## src/rtl/safe_pkg.sv

```systemverilog
// Types and constants shared by the safe controller's code-entry blocks.
package safe_pkg;

    typedef enum logic [1:0] {
        DISABLED = 2'd0,
        READY    = 2'd1,
        FULL     = 2'd2
    } entry_state_t;

    // Digits per code; also used by the code register and comparator.
    localparam int unsigned DIGIT_LIMIT_DEF = 4;

endpackage

```

## src/rtl/rise_detect.sv

```systemverilog
// Registered rising-edge detector for a clk-synchronous strobe.
module rise_detect (
    input  logic clk,
    input  logic sys_reset,
    input  logic d,
    output logic rise
);

    logic prev_q;

    always_ff @(posedge clk) begin
        if (sys_reset) begin
            prev_q <= 1'b0;
        end else begin
            prev_q <= d;
        end
    end

    assign rise = d & ~prev_q;

endmodule

```

## src/rtl/entry_handler.sv

```systemverilog
// Turns debounced key strobes into one-cycle store/increment pulses while entry
// is enabled, capping the number of accepted digits per enable window.
module entry_handler
    import safe_pkg::*;
#(
    parameter int unsigned DIGIT_LIMIT = DIGIT_LIMIT_DEF
) (
    input  logic clk,
    input  logic sys_reset,
    input  logic enable_entry,
    input  logic entry_pulse,
    output logic store_digit_pulse,
    output logic increment_counter_pulse
);

    localparam int unsigned CNT_W = (DIGIT_LIMIT == 0) ? 1 : $clog2(DIGIT_LIMIT + 1);
    localparam logic [CNT_W-1:0] CNT_MAX = '1;
    localparam logic [CNT_W-1:0] LIMIT = CNT_W'(DIGIT_LIMIT);

    entry_state_t     state_q;
    logic [CNT_W-1:0] count_q;
    logic             pulse_q;
    logic             rise;
    logic             accept;
    logic [CNT_W-1:0] count_nxt;

    rise_detect u_rise_detect (
        .clk       (clk),
        .sys_reset (sys_reset),
        .d         (entry_pulse),
        .rise      (rise)
    );

    // DISABLED still accepts on the edge where enable is already high.
    assign accept    = enable_entry & rise & (state_q != FULL);
    assign count_nxt = (count_q == CNT_MAX) ? count_q : count_q + 1'b1;

    always_ff @(posedge clk) begin
        if (sys_reset) begin
            state_q <= DISABLED;
            count_q <= '0;
            pulse_q <= 1'b0;
        end else begin
            pulse_q <= accept;
            if (!enable_entry) begin
                state_q <= DISABLED;
                count_q <= '0;
            end else if (accept) begin
                count_q <= count_nxt;
                state_q <= (DIGIT_LIMIT != 0 && count_nxt == LIMIT) ? FULL : READY;
            end else if (state_q == DISABLED) begin
                state_q <= READY;
            end
        end
    end

    // Both strobes come from one register so they can never diverge.
    assign store_digit_pulse       = pulse_q;
    assign increment_counter_pulse = pulse_q;

endmodule

```

## config.mk

```make
export PLATFORM = asap7
export DESIGN_NAME = entry_handler
export DESIGN_NICKNAME = d
export VERILOG_FILES = /design/src/rtl/safe_pkg.sv /design/src/rtl/rise_detect.sv /design/src/rtl/entry_handler.sv
export SDC_FILE = /design/constraint.sdc
export NUM_CORES = 1
export LEC_CHECK = 0
export BUFFER_PORTS_ARGS = -buffer_cell BUFx2_ASAP7_75t_R
export CAP_MARGIN = 25
export CORE_AREA = 1 1 5.1 5.3
export CORNER = TC
export CTS_CLUSTER_SIZE = 14
export DETAILED_ROUTE_END_ITERATION = 8
export DIE_AREA = 0 0 6.1 6.3
export PLACE_DENSITY_LB_ADDON = 0.12
export SYNTH_ARGS = -nofsm -noshare
export SYNTH_HDL_FRONTEND = slang
export SYNTH_SLANG_ARGS = --single-unit
```

## constraint.sdc

```tcl
# times in ps, capacitances in fF
create_clock -name clk -period 190 [get_ports clk]
set_input_delay 19 -clock clk [delete_from_list [all_inputs] [get_ports clk]]
set_output_delay 19 -clock clk [all_outputs]
set_load 5 [all_outputs]
```

## asap7_excerpts/config.mk

```make
# Some lines of asap7/config.mk
# The design's config.mk overrides what is set with ?=.
export DONT_USE_CELLS          = *x1p*_ASAP7* *xp*_ASAP7*
export DONT_USE_CELLS          += SDF* ICG*
export PLACE_DENSITY ?= 0.60
export MIN_ROUTING_LAYER       ?= M2
export MIN_CLK_ROUTING_LAYER   ?= M4
export MAX_ROUTING_LAYER       ?= M7
```

## asap7_excerpts/tech.lef

```lef
# Some lines of asap7/lef/asap7_tech_1x_201209.lef
LAYER M1
  TYPE ROUTING ;
  DIRECTION VERTICAL ;
  PITCH 0.036 ;
  WIDTH 0.018 ;
END M1
LAYER M2
  TYPE ROUTING ;
  DIRECTION HORIZONTAL ;
  WIDTH 0.018 ;
  PITCH 0.045 0.036 ;
END M2
LAYER M3
  TYPE ROUTING ;
  DIRECTION VERTICAL ;
  PITCH 0.036 ;
  WIDTH 0.018 ;
END M3
LAYER M4
  TYPE ROUTING ;
  DIRECTION HORIZONTAL ;
  PITCH 0.048 ;
  WIDTH 0.024 ;
END M4
LAYER M5
  TYPE ROUTING ;
  DIRECTION VERTICAL ;
  PITCH 0.048 ;
  WIDTH 0.024 ;
END M5
LAYER M6
  TYPE ROUTING ;
  DIRECTION HORIZONTAL ;
  PITCH 0.064 ;
  WIDTH 0.032 ;
END M6
LAYER M7
  TYPE ROUTING ;
  DIRECTION VERTICAL ;
  PITCH 0.064 ;
  WIDTH 0.032 ;
  TYPE ROUTING ;
  DIRECTION VERTICAL ;
END M7
# Some lines of asap7/lef/asap7sc7p5t_28_R_1x_220121a.lef
SITE asap7sc7p5t
  CLASS CORE ;
  SIZE 0.054 BY 0.270 ;
END asap7sc7p5t
```

## asap7_excerpts/setRC.tcl

```tcl
# Some lines of asap7/setRC.tcl
# Resistance in kohm and capacitance in fF, per um of wire. Final timing uses extracted values instead.
set_layer_rc -layer M2 -resistance 4.62311E-02 -capacitance 1.84542E-01
set_layer_rc -layer M3 -resistance 3.63251E-02 -capacitance 1.53955E-01
set_layer_rc -layer M4 -resistance 2.03083E-02 -capacitance 1.89434E-01
set_layer_rc -layer M5 -resistance 1.93005E-02 -capacitance 1.71593E-01
set_layer_rc -layer M6 -resistance 1.18619E-02 -capacitance 1.76146E-01
set_layer_rc -layer M7 -resistance 1.25311E-02 -capacitance 1.47030E-01
set_wire_rc -signal -resistance 3.23151E-02 -capacitance 1.73323E-01
set_wire_rc -clock -resistance 5.13971E-02 -capacitance 1.44549E-01
```

## asap7_excerpts/cells.lib

```liberty
/* Parts of the Liberty data used for synthesis and timing (excerpt, values as in the source). It
   holds, for a selection of cell families, the type with the most instances after synthesis of the
   first run. Some cells of the worst setup path after layout of the first run are included. Delay
   tables are given for some arcs of that path. Where several tables fit an arc's edges, the slowest
   sets its delay; tables that set no delay on this path are left out. Units and nominal conditions,
   the same in each file, are given once. Other cells, attributes and tables are omitted. */
/* asap7/lib/NLDM/asap7sc7p5t_INVBUF_RVT_TT_nldm_220122.lib.gz */
library (asap7sc7p5t_INVBUF_RVT_TT_nldm_211120) {
  delay_model : table_lookup;
  capacitive_load_unit (1,ff);
  leakage_power_unit : "1pW";
  time_unit : "1ps";
  voltage_unit : "1V";
  input_threshold_pct_fall : 50;
  input_threshold_pct_rise : 50;
  nom_temperature : 25;
  nom_voltage : 0.7;
  output_threshold_pct_fall : 50;
  output_threshold_pct_rise : 50;
  slew_lower_threshold_pct_fall : 10;
  slew_lower_threshold_pct_rise : 10;
  slew_upper_threshold_pct_fall : 90;
  slew_upper_threshold_pct_rise : 90;
  operating_conditions (PVT_0P7V_25C) {
    process : 1;
    temperature : 25;
    voltage : 0.7;
  }
  cell (INVx1_ASAP7_75t_R) {
    area : 0.04374;
    leakage_power () {
      value : 51.1588;
    }
    pin (Y) {
      direction : output;
      function : "!A";
    }
    pin (A) {
      direction : input;
      capacitance : 0.619928;
    }
  }
}
/* asap7/lib/NLDM/asap7sc7p5t_OA_RVT_TT_nldm_211120.lib.gz */
library (asap7sc7p5t_OA_RVT_TT_nldm_211120) {
  lu_table_template (delay_template_7x7_x1) {
    variable_1 : input_net_transition;
    variable_2 : total_output_net_capacitance;
  }
  cell (OA211x2_ASAP7_75t_R) {
    area : 0.11664;
    leakage_power () {
      value : 158.446;
    }
    pin (Y) {
      direction : output;
      function : "(A1 * B * C) + (A2 * B * C)";
    }
    pin (A1) {
      direction : input;
      capacitance : 0.488092;
    }
    pin (A2) {
      direction : input;
      capacitance : 0.516908;
    }
    pin (B) {
      direction : input;
      capacitance : 0.393812;
    }
    pin (C) {
      direction : input;
      capacitance : 0.404454;
    }
  }
  cell (OAI21x1_ASAP7_75t_R) {
    area : 0.11664;
    pin (Y) {
      direction : output;
      function : "(!A1 * !A2) + (!B)";
      timing () {
        related_pin : "B";
        timing_sense : negative_unate;
        timing_type : combinational;
        when : "(!A1 * A2)";
        cell_fall (delay_template_7x7_x1) {
          index_1 ("5, 10, 20, 40, 80, 160, 320");
          index_2 ("0.72, 1.44, 2.88, 5.76, 11.52, 23.04, 46.08");
          values ( \
            "8.22744, 10.3949, 14.5718, 22.8155, 39.2879, 71.8663, 137.19", \
            "9.81541, 11.8825, 16.1018, 24.424, 40.7615, 73.4679, 138.733", \
            "12.418, 15.0063, 19.373, 27.5656, 44.0847, 76.5652, 142.019", \
            "15.9785, 19.4435, 25.0625, 34.3845, 50.7779, 83.1818, 148.368", \
            "20.6534, 25.3402, 32.9824, 45.1841, 64.108, 96.8758, 162.109", \
            "26.772, 32.9743, 43.1117, 59.5788, 85.2036, 123.983, 189.428", \
            "34.6669, 42.8067, 56.4126, 78.2367, 112.787, 164.733, 242.815" \
          );
        }
      }
    }
    pin (A1) {
      direction : input;
      capacitance : 1.1124;
    }
    pin (A2) {
      direction : input;
      capacitance : 0.952497;
    }
    pin (B) {
      direction : input;
      capacitance : 1.25069;
    }
  }
}
/* asap7/lib/NLDM/asap7sc7p5t_SEQ_RVT_TT_nldm_220123.lib */
library (asap7sc7p5t_SEQ_RVT_TT_nldm_220123) {
  lu_table_template (delay_template_7x7) {
    variable_1 : input_net_transition;
    variable_2 : total_output_net_capacitance;
  }
  cell (DFFHQNx1_ASAP7_75t_R) {
    area : 0.2916;
    leakage_power () {
      value : 229.737;
    }
    pin (QN) {
      direction : output;
      function : "IQN";
      timing () {
        related_pin : "CLK";
        timing_sense : non_unate;
        timing_type : rising_edge;
        cell_rise (delay_template_7x7) {
          index_1 ("5, 10, 20, 40, 80, 160, 320");
          index_2 ("0.72, 1.44, 2.88, 5.76, 11.52, 23.04, 46.08");
          values ( \
            "46.8856, 51.7585, 59.6949, 73.0025, 96.6372, 142.289, 233.065", \
            "48.6113, 53.4897, 61.4278, 74.7336, 98.3684, 144.016, 234.801", \
            "51.8696, 56.7494, 64.6866, 77.9935, 101.628, 147.28, 238.056", \
            "57.2704, 62.1524, 70.0953, 83.3979, 107.046, 152.682, 243.462", \
            "64.7174, 69.5804, 77.5282, 90.8352, 114.478, 160.117, 250.894", \
            "74.8327, 79.7006, 87.6505, 100.964, 124.6, 170.263, 261.046", \
            "88.0252, 92.9301, 100.866, 114.184, 137.832, 183.475, 274.383" \
          );
        }
      }
    }
    pin (CLK) {
      direction : input;
      capacitance : 0.474736;
    }
    pin (D) {
      direction : input;
      capacitance : 0.558822;
    }
    ff (IQN,IQNN) {
      clocked_on : "CLK";
      next_state : "!D";
    }
  }
}
/* asap7/lib/NLDM/asap7sc7p5t_SIMPLE_RVT_TT_nldm_211120.lib.gz */
library (asap7sc7p5t_SIMPLE_RVT_TT_nldm_211120) {
  lu_table_template (delay_template_7x7_x1) {
    variable_1 : input_net_transition;
    variable_2 : total_output_net_capacitance;
  }
  cell (AND2x2_ASAP7_75t_R) {
    area : 0.08748;
    leakage_power () {
      value : 149.786;
    }
    pin (Y) {
      direction : output;
      function : "(A * B)";
    }
    pin (A) {
      direction : input;
      capacitance : 0.483326;
    }
    pin (B) {
      direction : input;
      capacitance : 0.526322;
    }
  }
  cell (AND3x2_ASAP7_75t_R) {
    area : 0.10206;
    pin (Y) {
      direction : output;
      function : "(A * B * C)";
      timing () {
        related_pin : "A";
        timing_sense : positive_unate;
        timing_type : combinational;
        cell_rise (delay_template_7x7_x1) {
          index_1 ("5, 10, 20, 40, 80, 160, 320");
          index_2 ("1.44, 2.88, 5.76, 11.52, 23.04, 46.08, 92.16");
          values ( \
            "26.8962, 31.1326, 38.1513, 50.4674, 73.7092, 119.483, 210.722", \
            "28.2226, 32.5626, 39.611, 51.8235, 75.1165, 120.817, 212.08", \
            "31.0709, 35.2807, 42.2934, 54.6271, 77.883, 123.658, 214.906", \
            "36.7671, 40.9843, 48.0089, 60.3513, 83.6053, 129.39, 220.644", \
            "45.1883, 49.5315, 56.6829, 69.2757, 92.564, 138.364, 229.634", \
            "56.9629, 61.4955, 68.6045, 81.1949, 104.723, 150.466, 242.074", \
            "72.672, 77.6638, 85.2566, 97.9025, 121.205, 167.017, 258.846" \
          );
        }
      }
    }
    pin (A) {
      direction : input;
      capacitance : 0.590458;
    }
    pin (B) {
      direction : input;
      capacitance : 0.550805;
    }
    pin (C) {
      direction : input;
      capacitance : 0.584114;
    }
  }
  cell (NAND2x1_ASAP7_75t_R) {
    area : 0.08748;
    leakage_power () {
      value : 91.2355;
    }
    pin (Y) {
      direction : output;
      function : "(!A) + (!B)";
    }
    pin (A) {
      direction : input;
      capacitance : 0.990183;
    }
    pin (B) {
      direction : input;
      capacitance : 0.990331;
    }
  }
}
```

Word-level counts from Yosys, hierarchy flattened
Cells that the tools add are included.
W data, S select, Z words.
{"block": "word_totals", "register_bits": 7, "out_inout_bits": 2, "word_cells": 20}
{"block": "classes", "n_addsub": 1, "n_eq_ne": 3, "muxes": 4, "bitwise_logic": 5, "n_reduce_logical": 3}
{"cell": "$eq A3 B3 Y1 const B", "count": 2}
{"cell": "$mux W2", "count": 3}
{"cell": "$add A3 B1 Y3 const B", "count": 1}
{"cell": "$and A1 B1 Y1", "count": 3}
{"cell": "$mux W3", "count": 1}
{"cell": "$logic_not A2 Y1", "count": 1}
{"cell": "$ne A2 B2 Y1 const B", "count": 1}
{"cell": "$not A1 Y1", "count": 2}
{"cell": "$reduce_bool A2 Y1", "count": 1}
{"cell": "$reduce_or A2 Y1", "count": 1}

Depth between registers and ports, before layout
Gate-level depths: netlist of the first run.
{"block": "depth", "ltp_word": 5, "mapped_depth": 3, "ltp_nobuf": 3}

Cells and area by module
A second synthesis of the first run with hierarchy kept.
{"block": "hier_totals", "hier_cells": 34, "hier_area_um2": 4.461}
{"module": "entry_handler", "instances": 1, "cells_per_inst": 30, "area_each_um2": 3.820, "seq_area_each_um2": 1.750}
{"module": "rise_detect", "instances": 1, "cells_per_inst": 4, "area_each_um2": 0.642, "seq_area_each_um2": 0.292}

Least setup slack after synthesis of the first run
OpenSTA, ideal clock, no wires.
{"block": "synth_timing", "kind": "flip-flop to flip-flop", "from": "register state_q[0]", "to": "register state_q[0]", "setup_ps": 20.2, "arrival_time_ps": 133.6, "t_required_ps": 169.8, "slack_ps": 36.2, "stages_incl_launch_ff": 4, "n_path_buf": 0, "period_less_slack_ps": 153.8, "cell_sequence": "DFFHQNx1 -> INVx1 -> OAI21x1 -> OA211x2"}
{"block": "synth_via", "elab_chain_len": 3, "elab_cells_between_ends": 5, "cone_classes": "eq/ne: 1; mux: 1; bitwise: 1; reduce/logical: 2"}
{"element": "start: declaration", "line": "entry_handler.sv:20", "rtl": "entry_state_t state_q;"}
{"element": "start signal: assignment", "line": "entry_handler.sv:50", "rtl": "state_q <= (DIGIT_LIMIT != 0 && count_nxt == LIMIT) ? FULL : READY;"}
{"element": "$ne A2 B2 Y1", "line": "entry_handler.sv:35", "rtl": "assign accept = enable_entry & rise & (state_q != FULL);"}
{"element": "$and A1 B1 Y1", "line": "entry_handler.sv:35"}
{"element": "$mux W2 / $reduce_bool A2 Y1 (equally long branches)"}
Parallel ways exist; a longest one is shown, timed or not.
A chain may end at the register's enable or synchronous reset.

Worst setup path after layout of the first run
{"block": "layout_timing", "from": "register u_rise_detect.prev_q", "to": "register count_q[1]"}
{"block": "layout_via", "elab_chain_len": 4}
{"element": "start: declaration", "line": "rise_detect.sv:9", "rtl": "logic prev_q;"}
{"element": "start signal: assignment", "line": "rise_detect.sv:13", "rtl": "prev_q <= 1'b0;"}
{"element": "start signal: assignment", "line": "rise_detect.sv:15", "rtl": "prev_q <= d;"}
{"element": "$not A1 Y1", "line": "rise_detect.sv:19", "rtl": "assign rise = d & ~prev_q;"}
{"element": "$and A1 B1 Y1", "line": "rise_detect.sv:19"}
{"element": "$and A1 B1 Y1 (2 in series)", "line": "entry_handler.sv:35"}
{"element": "end signal: assignment", "line": "entry_handler.sv:49", "rtl": "count_q <= count_nxt;"}
{"element": "end: declaration", "line": "entry_handler.sv:21", "rtl": "logic [CNT_W-1:0] count_q;"}
No other way between the ends.

Cells and area after synthesis of the first run, for the excerpt's cell types
{"cell_type": "INVx1", "count": 8, "total_area_um2": 0.350}
{"cell_type": "DFFHQNx1", "count": 7, "total_area_um2": 2.041}
{"cell_type": "OA211x2", "count": 4, "total_area_um2": 0.467}
{"cell_type": "AND2x2", "count": 3, "total_area_um2": 0.262}
{"cell_type": "NAND2x1", "count": 2, "total_area_um2": 0.175}
{"cell_type": "OAI21x1", "count": 1, "total_area_um2": 0.117}
{"cell_type": "AND3x2", "count": 1, "total_area_um2": 0.102}
{"cell_type": "other types (9)", "count": 9, "total_area_um2": 1.137}
{"cell_type": "all cells", "count": 35, "total_area_um2": 4.651}

Slew, load and delay along the final worst setup path of the first run
With extracted wires. A load is pins plus wire; the timer also models wire resistance, so a delay can differ from the table's value at that load.
{"block": "layout_path_start", "kind": "flip-flop to flip-flop", "launch_clk_at_ps": 37.5}
{"cell_type": "DFFHQNx1", "arc": "CLK to QN", "edges": "rise to rise", "input_wire_delay_ps": 0.0, "in_slew_ps": 15.4, "output_load_fF": 1.41, "arc_delay_ps": 55.0, "t_out_ps": 92.6}
{"cell_type": "AND3x2", "arc": "A to Y", "edges": "rise to rise", "input_wire_delay_ps": 0.1, "in_slew_ps": 24.3, "output_load_fF": 1.75, "arc_delay_ps": 33.2, "t_out_ps": 125.8}
{"cell_type": "OAI21x1", "arc": "B to Y", "edges": "rise to fall", "input_wire_delay_ps": 0.1, "in_slew_ps": 15.9, "output_load_fF": 5.70, "arc_delay_ps": 25.9, "t_out_ps": 151.9}
{"cell_type": "OA221x2", "arc": "A1 to Y", "edges": "fall to fall", "input_wire_delay_ps": 0.2, "in_slew_ps": 42.7, "output_load_fF": 0.70, "arc_delay_ps": 43.5, "t_out_ps": 195.6}
{"block": "layout_capture", "arrival_time_ps": 195.6, "t_required_ps": 223.4, "slack_ps": 27.8}

==> flow_summary.yaml, run 1 <==
synth:
  syn_area_um2: 4.651
  yosys_warnings: 1
  avgSynthCellArea_um2: 0.1329
  post-synth-top-count-cell: "INVx1"
  synthTopCellsByArea: "DFFHQNx1 44%, OA211x2 10%, INVx1 7.5%"
  netlist.area_leader.share_pct: 43.89
  syn_inst: 35
  syn-num-nets: 39
  ys_seq_area_share_pct: 43.89
  yosys_register_bits: 7
  synthArstFlopShare_pct: 0
  ys_types: 16
  synth_top_cell_by_area: "DFFHQNx1"
  ys_top_cells_by_count: "8 x INVx1, 7 x DFFHQNx1, 4 x OA211x2"
  synth_flop_cell: "DFFHQNx1"
clock_network:
  cts_buffers: 3
  cts.sinks: 7
  root_buffer: "BUFx2"
  cts_tree: "done"
  ctsResizeCount: 0
  cts_setup_buffers: 0
  clock_path_buffers: 2
  clk_pin_slew_worst_paths_ps: 15
  holdBufCountCts: 1
  clk_latency_ps: 38
  h-tree-depth: 1
worst_setup_path:
  crit_path_end_kind: "flip-flop"
  cp_max_fo: 6
  rr_worst_depth: 3
  start_kind: "flip-flop"
  crit_required_ps: 223
  cp_data_arrival_time_ps: 196
  worstReg2RegStart: "u_rise_detect.prev_q"
  reg2reg_slack_ps: 28
  worstSetupPathType: "reg -> reg"
  r2r_end: "count_q[1]"
outcome:
  outcome: "completed"
floorplanning:
  die_h_um: 6.300
  ios: 6
  fp.dieArea_um2: 38.43
  die_w_um: 6.100
  row_count: 15
  start_util_pct: 28.36
  core_um2: 16.40
flow_run:
  maxCapViolCount: 0
placed_design:
  gp_congestion: 0.4588
  dp_worst_setup_slack_ps: 26.73
  detailed_place_hpwl_um: 63.30
  numPortBuffers: 5
  post_dp_cell_area_um2: 5.817
  numPlacedInstances: 69
pwr:
  p_leak_nw: 4.521
  vdd_drop_max_uv: 3303
  p_sw_mw: 0.02278
  p_seq_share_pct: 49.2
  netSwitchingFraction_pct: 24.62
  clockPowerShare_pct: 41.1
  p_total_mw: 0.09251
  power_frac_comb_pct: 9.7
  p_int_mw: 0.06973
  powerDensity_mw_per_mm2: 14960
cells_and_area:
  multi_input_area_um2: 2.187
  num_antenna_cells: 0
  seqCellArea_um2: 2.041
  final_cells: 74
  area_growth_pct: 32.92
  drive_gt1_share_pct: 43.18
  nets: 49
  post-route-util_pct: 37.69
  fillers: 78
  final_area_um2: 6.182
global_routing:
  grt_pass1_wl_um: 134
  grt_usage_pct: 3.080
  grt_max_degree: 7
  grt_pass1_vias: 320
  grt_overflow: 0
sta:
  fin_worst_hold_slack_ps: 4.479
  worst_slack_ps: 27.75
  tns_ps: 0
  hold_viol_final: 0
  period_share_pct: 85.39
  fin_skew_ps: 1.667
  slew_viol_final: 0
  worst_pin_slew_ps: 59.87
  setup_viol: 0
  min_period_ps: 162.2
  max_slew_margin_pct: 81.29
  max_freq_ghz: 6.163
  rsz0062_at_grt: "false"
route:
  wl_per_cell_um: 1.122
  wl_m4_um: 6
  wirelength_um: 83
  drc: 0
  dr.first_iter.drc_count: 3
  vias_per_cell: 4.405
  first_pass_iters: 2
  vias: 326
  dr_wl_m3_um: 37
  wl_m2_um: 33
  postRouteAntennaNets: 0
min_path:
  worstHoldPathType: "in -> reg"
  whs_path_depth: 2
  min-delay-start: "entry_pulse"
  holdPathEnd: "u_rise_detect.prev_q"
## worst max-delay path by stage
stage / slack (ps) / start / cells after the start / end
6_report: 28 / u_rise_detect.prev_q / 3 / count_q[1]
5_1_grt: 26 / count_q[0] / 3 / state_q[1]
3_5_place_dp: 27 / state_q[0] / 3 / state_q[0]
4_1_cts: 29 / u_rise_detect.prev_q / 3 / count_q[1]
3_3_place_gp: 26 / state_q[0] / 3 / state_q[0]
2_1_floorplan: 36 / state_q[0] / 3 / state_q[0]
## cells by family after synthesis
group,share of synthesized area (%)
buffers and inverters,9.091
AO/OA/AOI/OAI,27.59
AND/OR/NAND/NOR,19.44
flip-flops,43.89
## worst max-delay path: stages (launching register included)
cell and delay [ps]:
DFFHQNx1 55, AND3x2 33, OAI21x1 26, OA221x2 43
## layer usage
| metal | vias up | global-route usage, % | part of all wire (%) |
|---|---|---|---|
| M3 | 13 | 5.207 | 45 |
| M4 | 7 | 1.606 | 7.2 |
| M6 | 0 | 0 | 0 |
| M7 | - | 0 | 0 |
| M1 | 138 | - | - |
| M5 | 0 | 2.829 | 7.2 |
| M2 | 168 | 5.761 | 40 |
## area by class of cell
class                           count  area share [%]
Clock buffer                        4           4.717
Inverter                            8           5.660
Multi-Input combinational cell     19           35.38
Sequential cell                     7           33.02
Tap cell                           30           14.15
Timing Repair Buffer                6           7.075
## flip-flops by register name, summed over array words and instances (netlist names)
signal and cells:
count_q 3, increment_counter_pulse 1, state_q 2, u_rise_detect.prev_q 1
## power by group through the flow
stage / clock [mW] / sequential, mW / combinational (mW)
3_5_place_dp: 0 / 0.0468 / 0.00866
4_1_cts: 0.0385 / 0.0455 / 0.00904
5_1_grt: 0.0407 / 0.0454 / 0.00942
2_1_floorplan: 0 / 0.0467 / 0.00600
3_3_place_gp: 0 / 0.0468 / 0.00865
6_report: 0.0380 / 0.0455 / 0.00899
## layout by cell type (no fill, tap or decap)
| cell type | synthesis | layout |
|---|---|---|
| OA221x2 | 1 | 1 |
| AND3x1 | 1 | 1 |
| NAND2x1 | 2 | 2 |
| OA211x2 | 4 | 4 |
| INVx1 | 8 | 8 |
| BUFx2 | 1 | 10 |
| AOI221x1 | 1 | 1 |
| OR4x1 | 1 | 1 |
| DFFHQNx1 | 7 | 7 |
| OAI22x1 | 1 | 1 |
| OAI21x1 | 1 | 1 |
| NOR2x1 | 1 | 1 |
| OR3x1 | 1 | 1 |
| AO32x1 | 1 | 1 |
| AND3x2 | 1 | 1 |
| AND2x2 | 3 | 3 |
Power figures use the tool's default switching activity.
==> inputs of run 2 (changes only) <==
--- a/config.mk
+++ b/config.mk
@@ -13,6 +13,7 @@
 export DETAILED_ROUTE_END_ITERATION = 8
 export DIE_AREA = 0 0 6.1 6.3
 export PLACE_DENSITY_LB_ADDON = 0.12
+export SETUP_SLACK_MARGIN = 30.0
 export SYNTH_ARGS = -nofsm -noshare
 export SYNTH_HDL_FRONTEND = slang
 export SYNTH_SLANG_ARGS = --single-unit
==> run 2 against run 1 <==
Worst hold slack better by 0.17 ps. Cell count is 4.1% higher. Combinational power is 11% higher. Clock skew is 0.16 ps higher. First-iteration DRC count is 33% lower. Sequential power hardly changed. Wire length is 1.2% higher. Die area stayed put. Power is 0.88% higher. Global-route usage hardly changed. Via count is 5.8% higher. Critical path depth stayed put.
==> flow_summary.yaml, run 2 (same netlist as run 1, synthesis figures left out) <==
worst_setup_path:
  cp_data_arrival_time_ps: 192
  rr_worst_depth: 3
  crit_chain: "AND3x2 -> OAI21x1 -> OA221x2"
  crit_path_end_kind: "flip-flop"
  r2r_end: "count_q[1]"
  crit_start: "u_rise_detect.prev_q"
  crit_end: "count_q[1]"
  crit_path_top_delay_cell: "DFFHQNx1"
  slowest_delay_ps: 54
  reg2reg_slack_ps: 32
  crit_required_ps: 223
  worstSetupPathType: "reg -> reg"
  start_kind: "flip-flop"
  cp_max_fo: 6
  worstReg2RegStart: "u_rise_detect.prev_q"
sta:
  period_share_pct: 83.23
  rsz0062_at_grt: "true"
  fin_skew_ps: 1.824
  min_period_ps: 158.1
  worst_pin_slew_ps: 54.72
  max_slew_margin_pct: 82.90
  slew_viol_final: 0
  max_freq_ghz: 6.324
  setup_viol: 0
  tns_ps: 0
  hold_viol_final: 0
clock_network:
  root_buffer: "BUFx2"
  cts.sinks: 7
  cts_buffers: 3
  h-tree-depth: 1
  clock_path_buffers: 2
  clk_pin_slew_worst_paths_ps: 15
  clk_latency_ps: 38
  cts_tree: "done"
cells_and_area:
  num_antenna_cells: 0
  reg.largest.list: "count_q (3), state_q (2)"
  regMostFlops: "count_q"
  drive_gt1_share_pct: 46.81
  nets: 52
  final_common_cell: "BUFx2"
  final_cell_mix: "10 x BUFx2, 8 x INVx1, 7 x DFFHQNx1, 4 x OA211x2"
  area_growth_pct: 38.56
  largest_reg_flops: 3
route:
  wirelength_um: 84
  vias: 345
  postRouteAntennaNets: 0
  vias_per_cell: 4.481
  first_pass_iters: 2
  dr.first_iter.drc_count: 2
  drc: 0
  wl_per_cell_um: 1.091
global_routing:
  grt_usage_pct: 3.061
  grt_pass1_vias: 325
  grt_overflow: 0
  grt_pass1_wl_um: 133
  grt_max_degree: 7
floorplanning:
  fp.dieArea_um2: 38.43
  ios: 6
  row_count: 15
  start_util_pct: 28.36
  die_w_um: 6.100
  die_h_um: 6.300
  core_um2: 16.40
pwr:
  netSwitchingFraction_pct: 24.40
  power_frac_comb_pct: 10.7
  p_int_mw: 0.07055
  p_total_mw: 0.09333
  clockPowerShare_pct: 40.6
  p_seq_share_pct: 48.7
  powerDensity_mw_per_mm2: 14480
  p_leak_nw: 5.038
  vdd_drop_max_uv: 3330
  p_sw_mw: 0.02277
outcome:
  outcome: "completed"
min_path:
  worstHoldPathType: "in -> reg"
flow_run:
  maxCapViolCount: 0
placed_design:
  detailed_place_hpwl_um: 63.30
  gp_congestion: 0.4588
  numPortBuffers: 5
## run 2: how the worst min path moves through the flow
stage | start | endpoint | slack (ps) | cells after the start
floorplan | sys_reset | increment_counter_pulse | 16 | 1
global placement | sys_reset | increment_counter_pulse | 37 | 2
detailed placement | sys_reset | increment_counter_pulse | 37 | 2
CTS | entry_pulse | u_rise_detect.prev_q | 4 | 2
global route | entry_pulse | u_rise_detect.prev_q | 3 | 2
finish | entry_pulse | u_rise_detect.prev_q | 5 | 2
## run 2: metrics by stage
| step | hold slack (ps) | cells | utilization, % | setup slack (ps) | instance area, µm² |
|---|---|---|---|---|---|
| 6_report | 4.647 | 77 | 39.29 | 31.87 | 6.444 |
| 5_1_grt | 3.052 | 77 | 39.29 | 28.91 | 6.444 |
| 4_1_cts | 4.208 | 75 | 38.22 | 31.32 | 6.269 |
| 3_5_place_dp | 37.37 | 69 | 35.47 | 26.73 | 5.817 |
| 3_3_place_gp | 37.16 | 69 | 35.47 | 26.34 | 5.817 |
| 2_1_floorplan | 16.41 | 35 | - | 36.20 | 4.651 |
## run 2: area by class of cell
class                      instances  area [µm²]
inverter                           8      0.3499
timing repair buffer               9      0.6998
clock buffer                       4      0.2916
fill                              82       9.958
multi-input combinational         19       2.187
tap                               30      0.8748
sequential                         7       2.041
## run 2: worst max-delay path: cells and delay by family, from the launching register on
| family | cells | cell delay, ps |
|---|---|---|
| DFF | 1 | 54 |
| and+or+nand+nor | 1 | 33 |
| AOI/OAI and AO/OA | 2 | 67 |
## run 2: routing by layer
| metal | part of all wire [%] | wire, µm | track usage (%) |
|---|---|---|---|
| M2 | 38 | 32 | 5.556 |
| M3 | 45 | 38 | 5.289 |
| M4 | 7.1 | 6 | 1.606 |
| M5 | 7.1 | 6 | 2.829 |
| M6 | 0 | 0 | 0 |
| M7 | 0 | 0 | 0 |
## run 2: what timing repair did
item | 4_1_cts | 5_1_grt
hold buffers | 1 | 0
hold endpoints to repair | 1 | 0
setup buffers | 1 | 2
endpoints found under the setup margin | 1 | 3
resized for setup | 0 | 0
## run 2: power groups by stage
stage | Combinational, mW | Sequential, mW | Clock [mW]
floorplan | 0.00600 | 0.0467 | 0
global placement | 0.00865 | 0.0468 | 0
detailed placement | 0.00866 | 0.0468 | 0
CTS | 0.00950 | 0.0455 | 0.0385
global route | 0.0105 | 0.0454 | 0.0407
finish | 0.0100 | 0.0454 | 0.0379
==> inputs of run 3 (changes only) <==
==> constraint.sdc (replaced) <==
# times in ps, capacitances in fF
create_clock -name clk -period 136 [get_ports clk]
set_input_delay 13.6 -clock clk [delete_from_list [all_inputs] [get_ports clk]]
set_output_delay 13.6 -clock clk [all_outputs]
set_load 5 [all_outputs]
==> run 3 against run 2 <==
The run now ends with setup timing unresolved. Clock-buffer cell count unchanged. Sequential power rose by 40%. Design area grew 10%. Maximum frequency shrank 0.39%. First-iteration DRC count grew to 2.5 times the previous value. Critical path type unchanged. Critical endpoint is now increment_counter_pulse. Largest power group unchanged.
==> flow_summary.yaml, run 3 (same netlist as run 1, synthesis figures left out) <==
sta:
  fin_skew_ps: 2.014
  worst_slack_ps: -22.75
  min_period_ps: 158.7
  hold_viol_final: 0
  rsz0062_at_grt: "true"
  worst_pin_slew_ps: 52.33
  max_freq_ghz: 6.299
  slew_viol_final: 0
  max_slew_margin_pct: 83.65
  fin_worst_hold_slack_ps: 7.580
  setup_viol: 8
  period_share_pct: 116.7
  tns_ps: -104.6
route:
  drc: 0
  dr.first_iter.drc_count: 5
  vias_per_cell: 4.451
  vias: 365
  wirelength_um: 79
  first_pass_iters: 2
  postRouteAntennaNets: 0
  wl_per_cell_um: 0.9634
worst_setup_path:
  start_kind: "flip-flop"
  crit_path_top_delay_cell: "DFFHQNx1"
  rr_worst_depth: 4
  crit_chain: "AND3x2 -> OAI21x1 -> BUFx3 -> NOR2x1"
  cp_max_fo: 6
  worstSetupPathType: "reg -> reg"
  crit_path_end_kind: "flip-flop"
  slowest_delay_ps: 54
  worstReg2RegStart: "u_rise_detect.prev_q"
  crit_end: "increment_counter_pulse"
  cp_data_arrival_time_ps: 185
  crit_required_ps: 162
  reg2reg_slack_ps: -23
  crit_start: "u_rise_detect.prev_q"
  r2r_end: "increment_counter_pulse"
global_routing:
  grt_max_degree: 7
  grt_usage_pct: 2.943
  grt_pass1_vias: 362
  grt_overflow: 0
  grt_pass1_wl_um: 139
clock_network:
  clk_pin_slew_worst_paths_ps: 15
  h-tree-depth: 1
  clk_latency_ps: 37
  cts_tree: "done"
  clock_path_buffers: 2
  cts_buffers: 3
  cts.sinks: 7
  root_buffer: "BUFx2"
cells_and_area:
  area_growth_pct: 52.67
  largest_reg_flops: 3
  post-route-util_pct: 43.29
  final_common_cell: "BUFx2"
  nets: 57
  final_area_um2: 7.100
  reg.largest.list: "count_q (3), state_q (2)"
  regMostFlops: "count_q"
  drive_gt1_share_pct: 55.77
  final_cells: 82
  final_cell_mix: "9 x BUFx2, 7 x DFFHQNx1, 6 x INVx1, 6 x BUFx3, 4 x OA211x2"
  num_antenna_cells: 0
pwr:
  powerDensity_mw_per_mm2: 18670
  p_total_mw: 0.1326
  p_leak_nw: 6.445
  vdd_drop_max_uv: 3652
placed_design:
  numPlacedInstances: 73
  dp_worst_setup_slack_ps: -20.68
  post_dp_cell_area_um2: 6.255
  detailed_place_hpwl_um: 62.20
  numPortBuffers: 5
  gp_congestion: 0.4579
floorplanning:
  core_um2: 16.40
  start_util_pct: 28.36
  fp.dieArea_um2: 38.43
  die_w_um: 6.100
  die_h_um: 6.300
  row_count: 15
  ios: 6
outcome:
  outcome: "finished with violations"
  violations: "setup timing"
flow_run:
  maxCapViolCount: 0
min_path:
  worstHoldPathType: "in -> reg"
==> run 3: worst min path at each step <==
stage / from / endpoint / slack [ps] / cells after the start
6_report: sys_reset / increment_counter_pulse / 8 / 3
5_1_grt: sys_reset / increment_counter_pulse / 9 / 3
4_1_cts: entry_pulse / u_rise_detect.prev_q / 0.4 / 2
3_5_place_dp: sys_reset / increment_counter_pulse / 29 / 2
3_3_place_gp: sys_reset / increment_counter_pulse / 30 / 2
2_1_floorplan: sys_reset / increment_counter_pulse / 9 / 1
==> run 3: critical path: cells and delay by family (launching register included) <==
| family | cells | cell delay (ps) |
|---|---|---|
| AOI/OAI and AO/OA | 1 | 24 |
| buffers and inverters | 1 | 27 |
| DFF | 1 | 54 |
| and+or+nand+nor | 2 | 43 |
==> run 3: final cells by class <==
| cell class | instances | area [µm²] |
|---|---|---|
| repair buffers | 14 | 1.327 |
| fillers | 93 | 9.302 |
| clock buffers | 4 | 0.2916 |
| flip-flops and latches | 7 | 2.041 |
| multi-input cells | 19 | 2.187 |
| inverters | 8 | 0.3791 |
| well taps | 30 | 0.8748 |
==> run 3: power by group <==
group / switching [mW] / internal [mW]
registers: 0.00107 / 0.0626
clock network: 0.0225 / 0.0296
logic: 0.00813 / 0.00875
total: 0.0317 / 0.101
==> run 3: what timing repair did <==
item / 4_1_cts / 5_1_grt
endpoints found under the hold margin: 1 / 1
setup buffers: 3 / 0
setup endpoints to repair: 8 / 8
hold buffers: 1 / 1
pin swaps: 3 / 2
resized for setup: 6 / 0
==> run 3: metal layers <==
layer	wire, µm	share of wire (%)	track usage [%]	vias to the layer above
M1	-	-	-	154
M2	33	42	6.250	188
M3	38	48	5.289	19
M4	6	7.6	1.491	4
M5	1	1.3	1.523	0
M6	0	0	0	0
M7	0	0	0	-
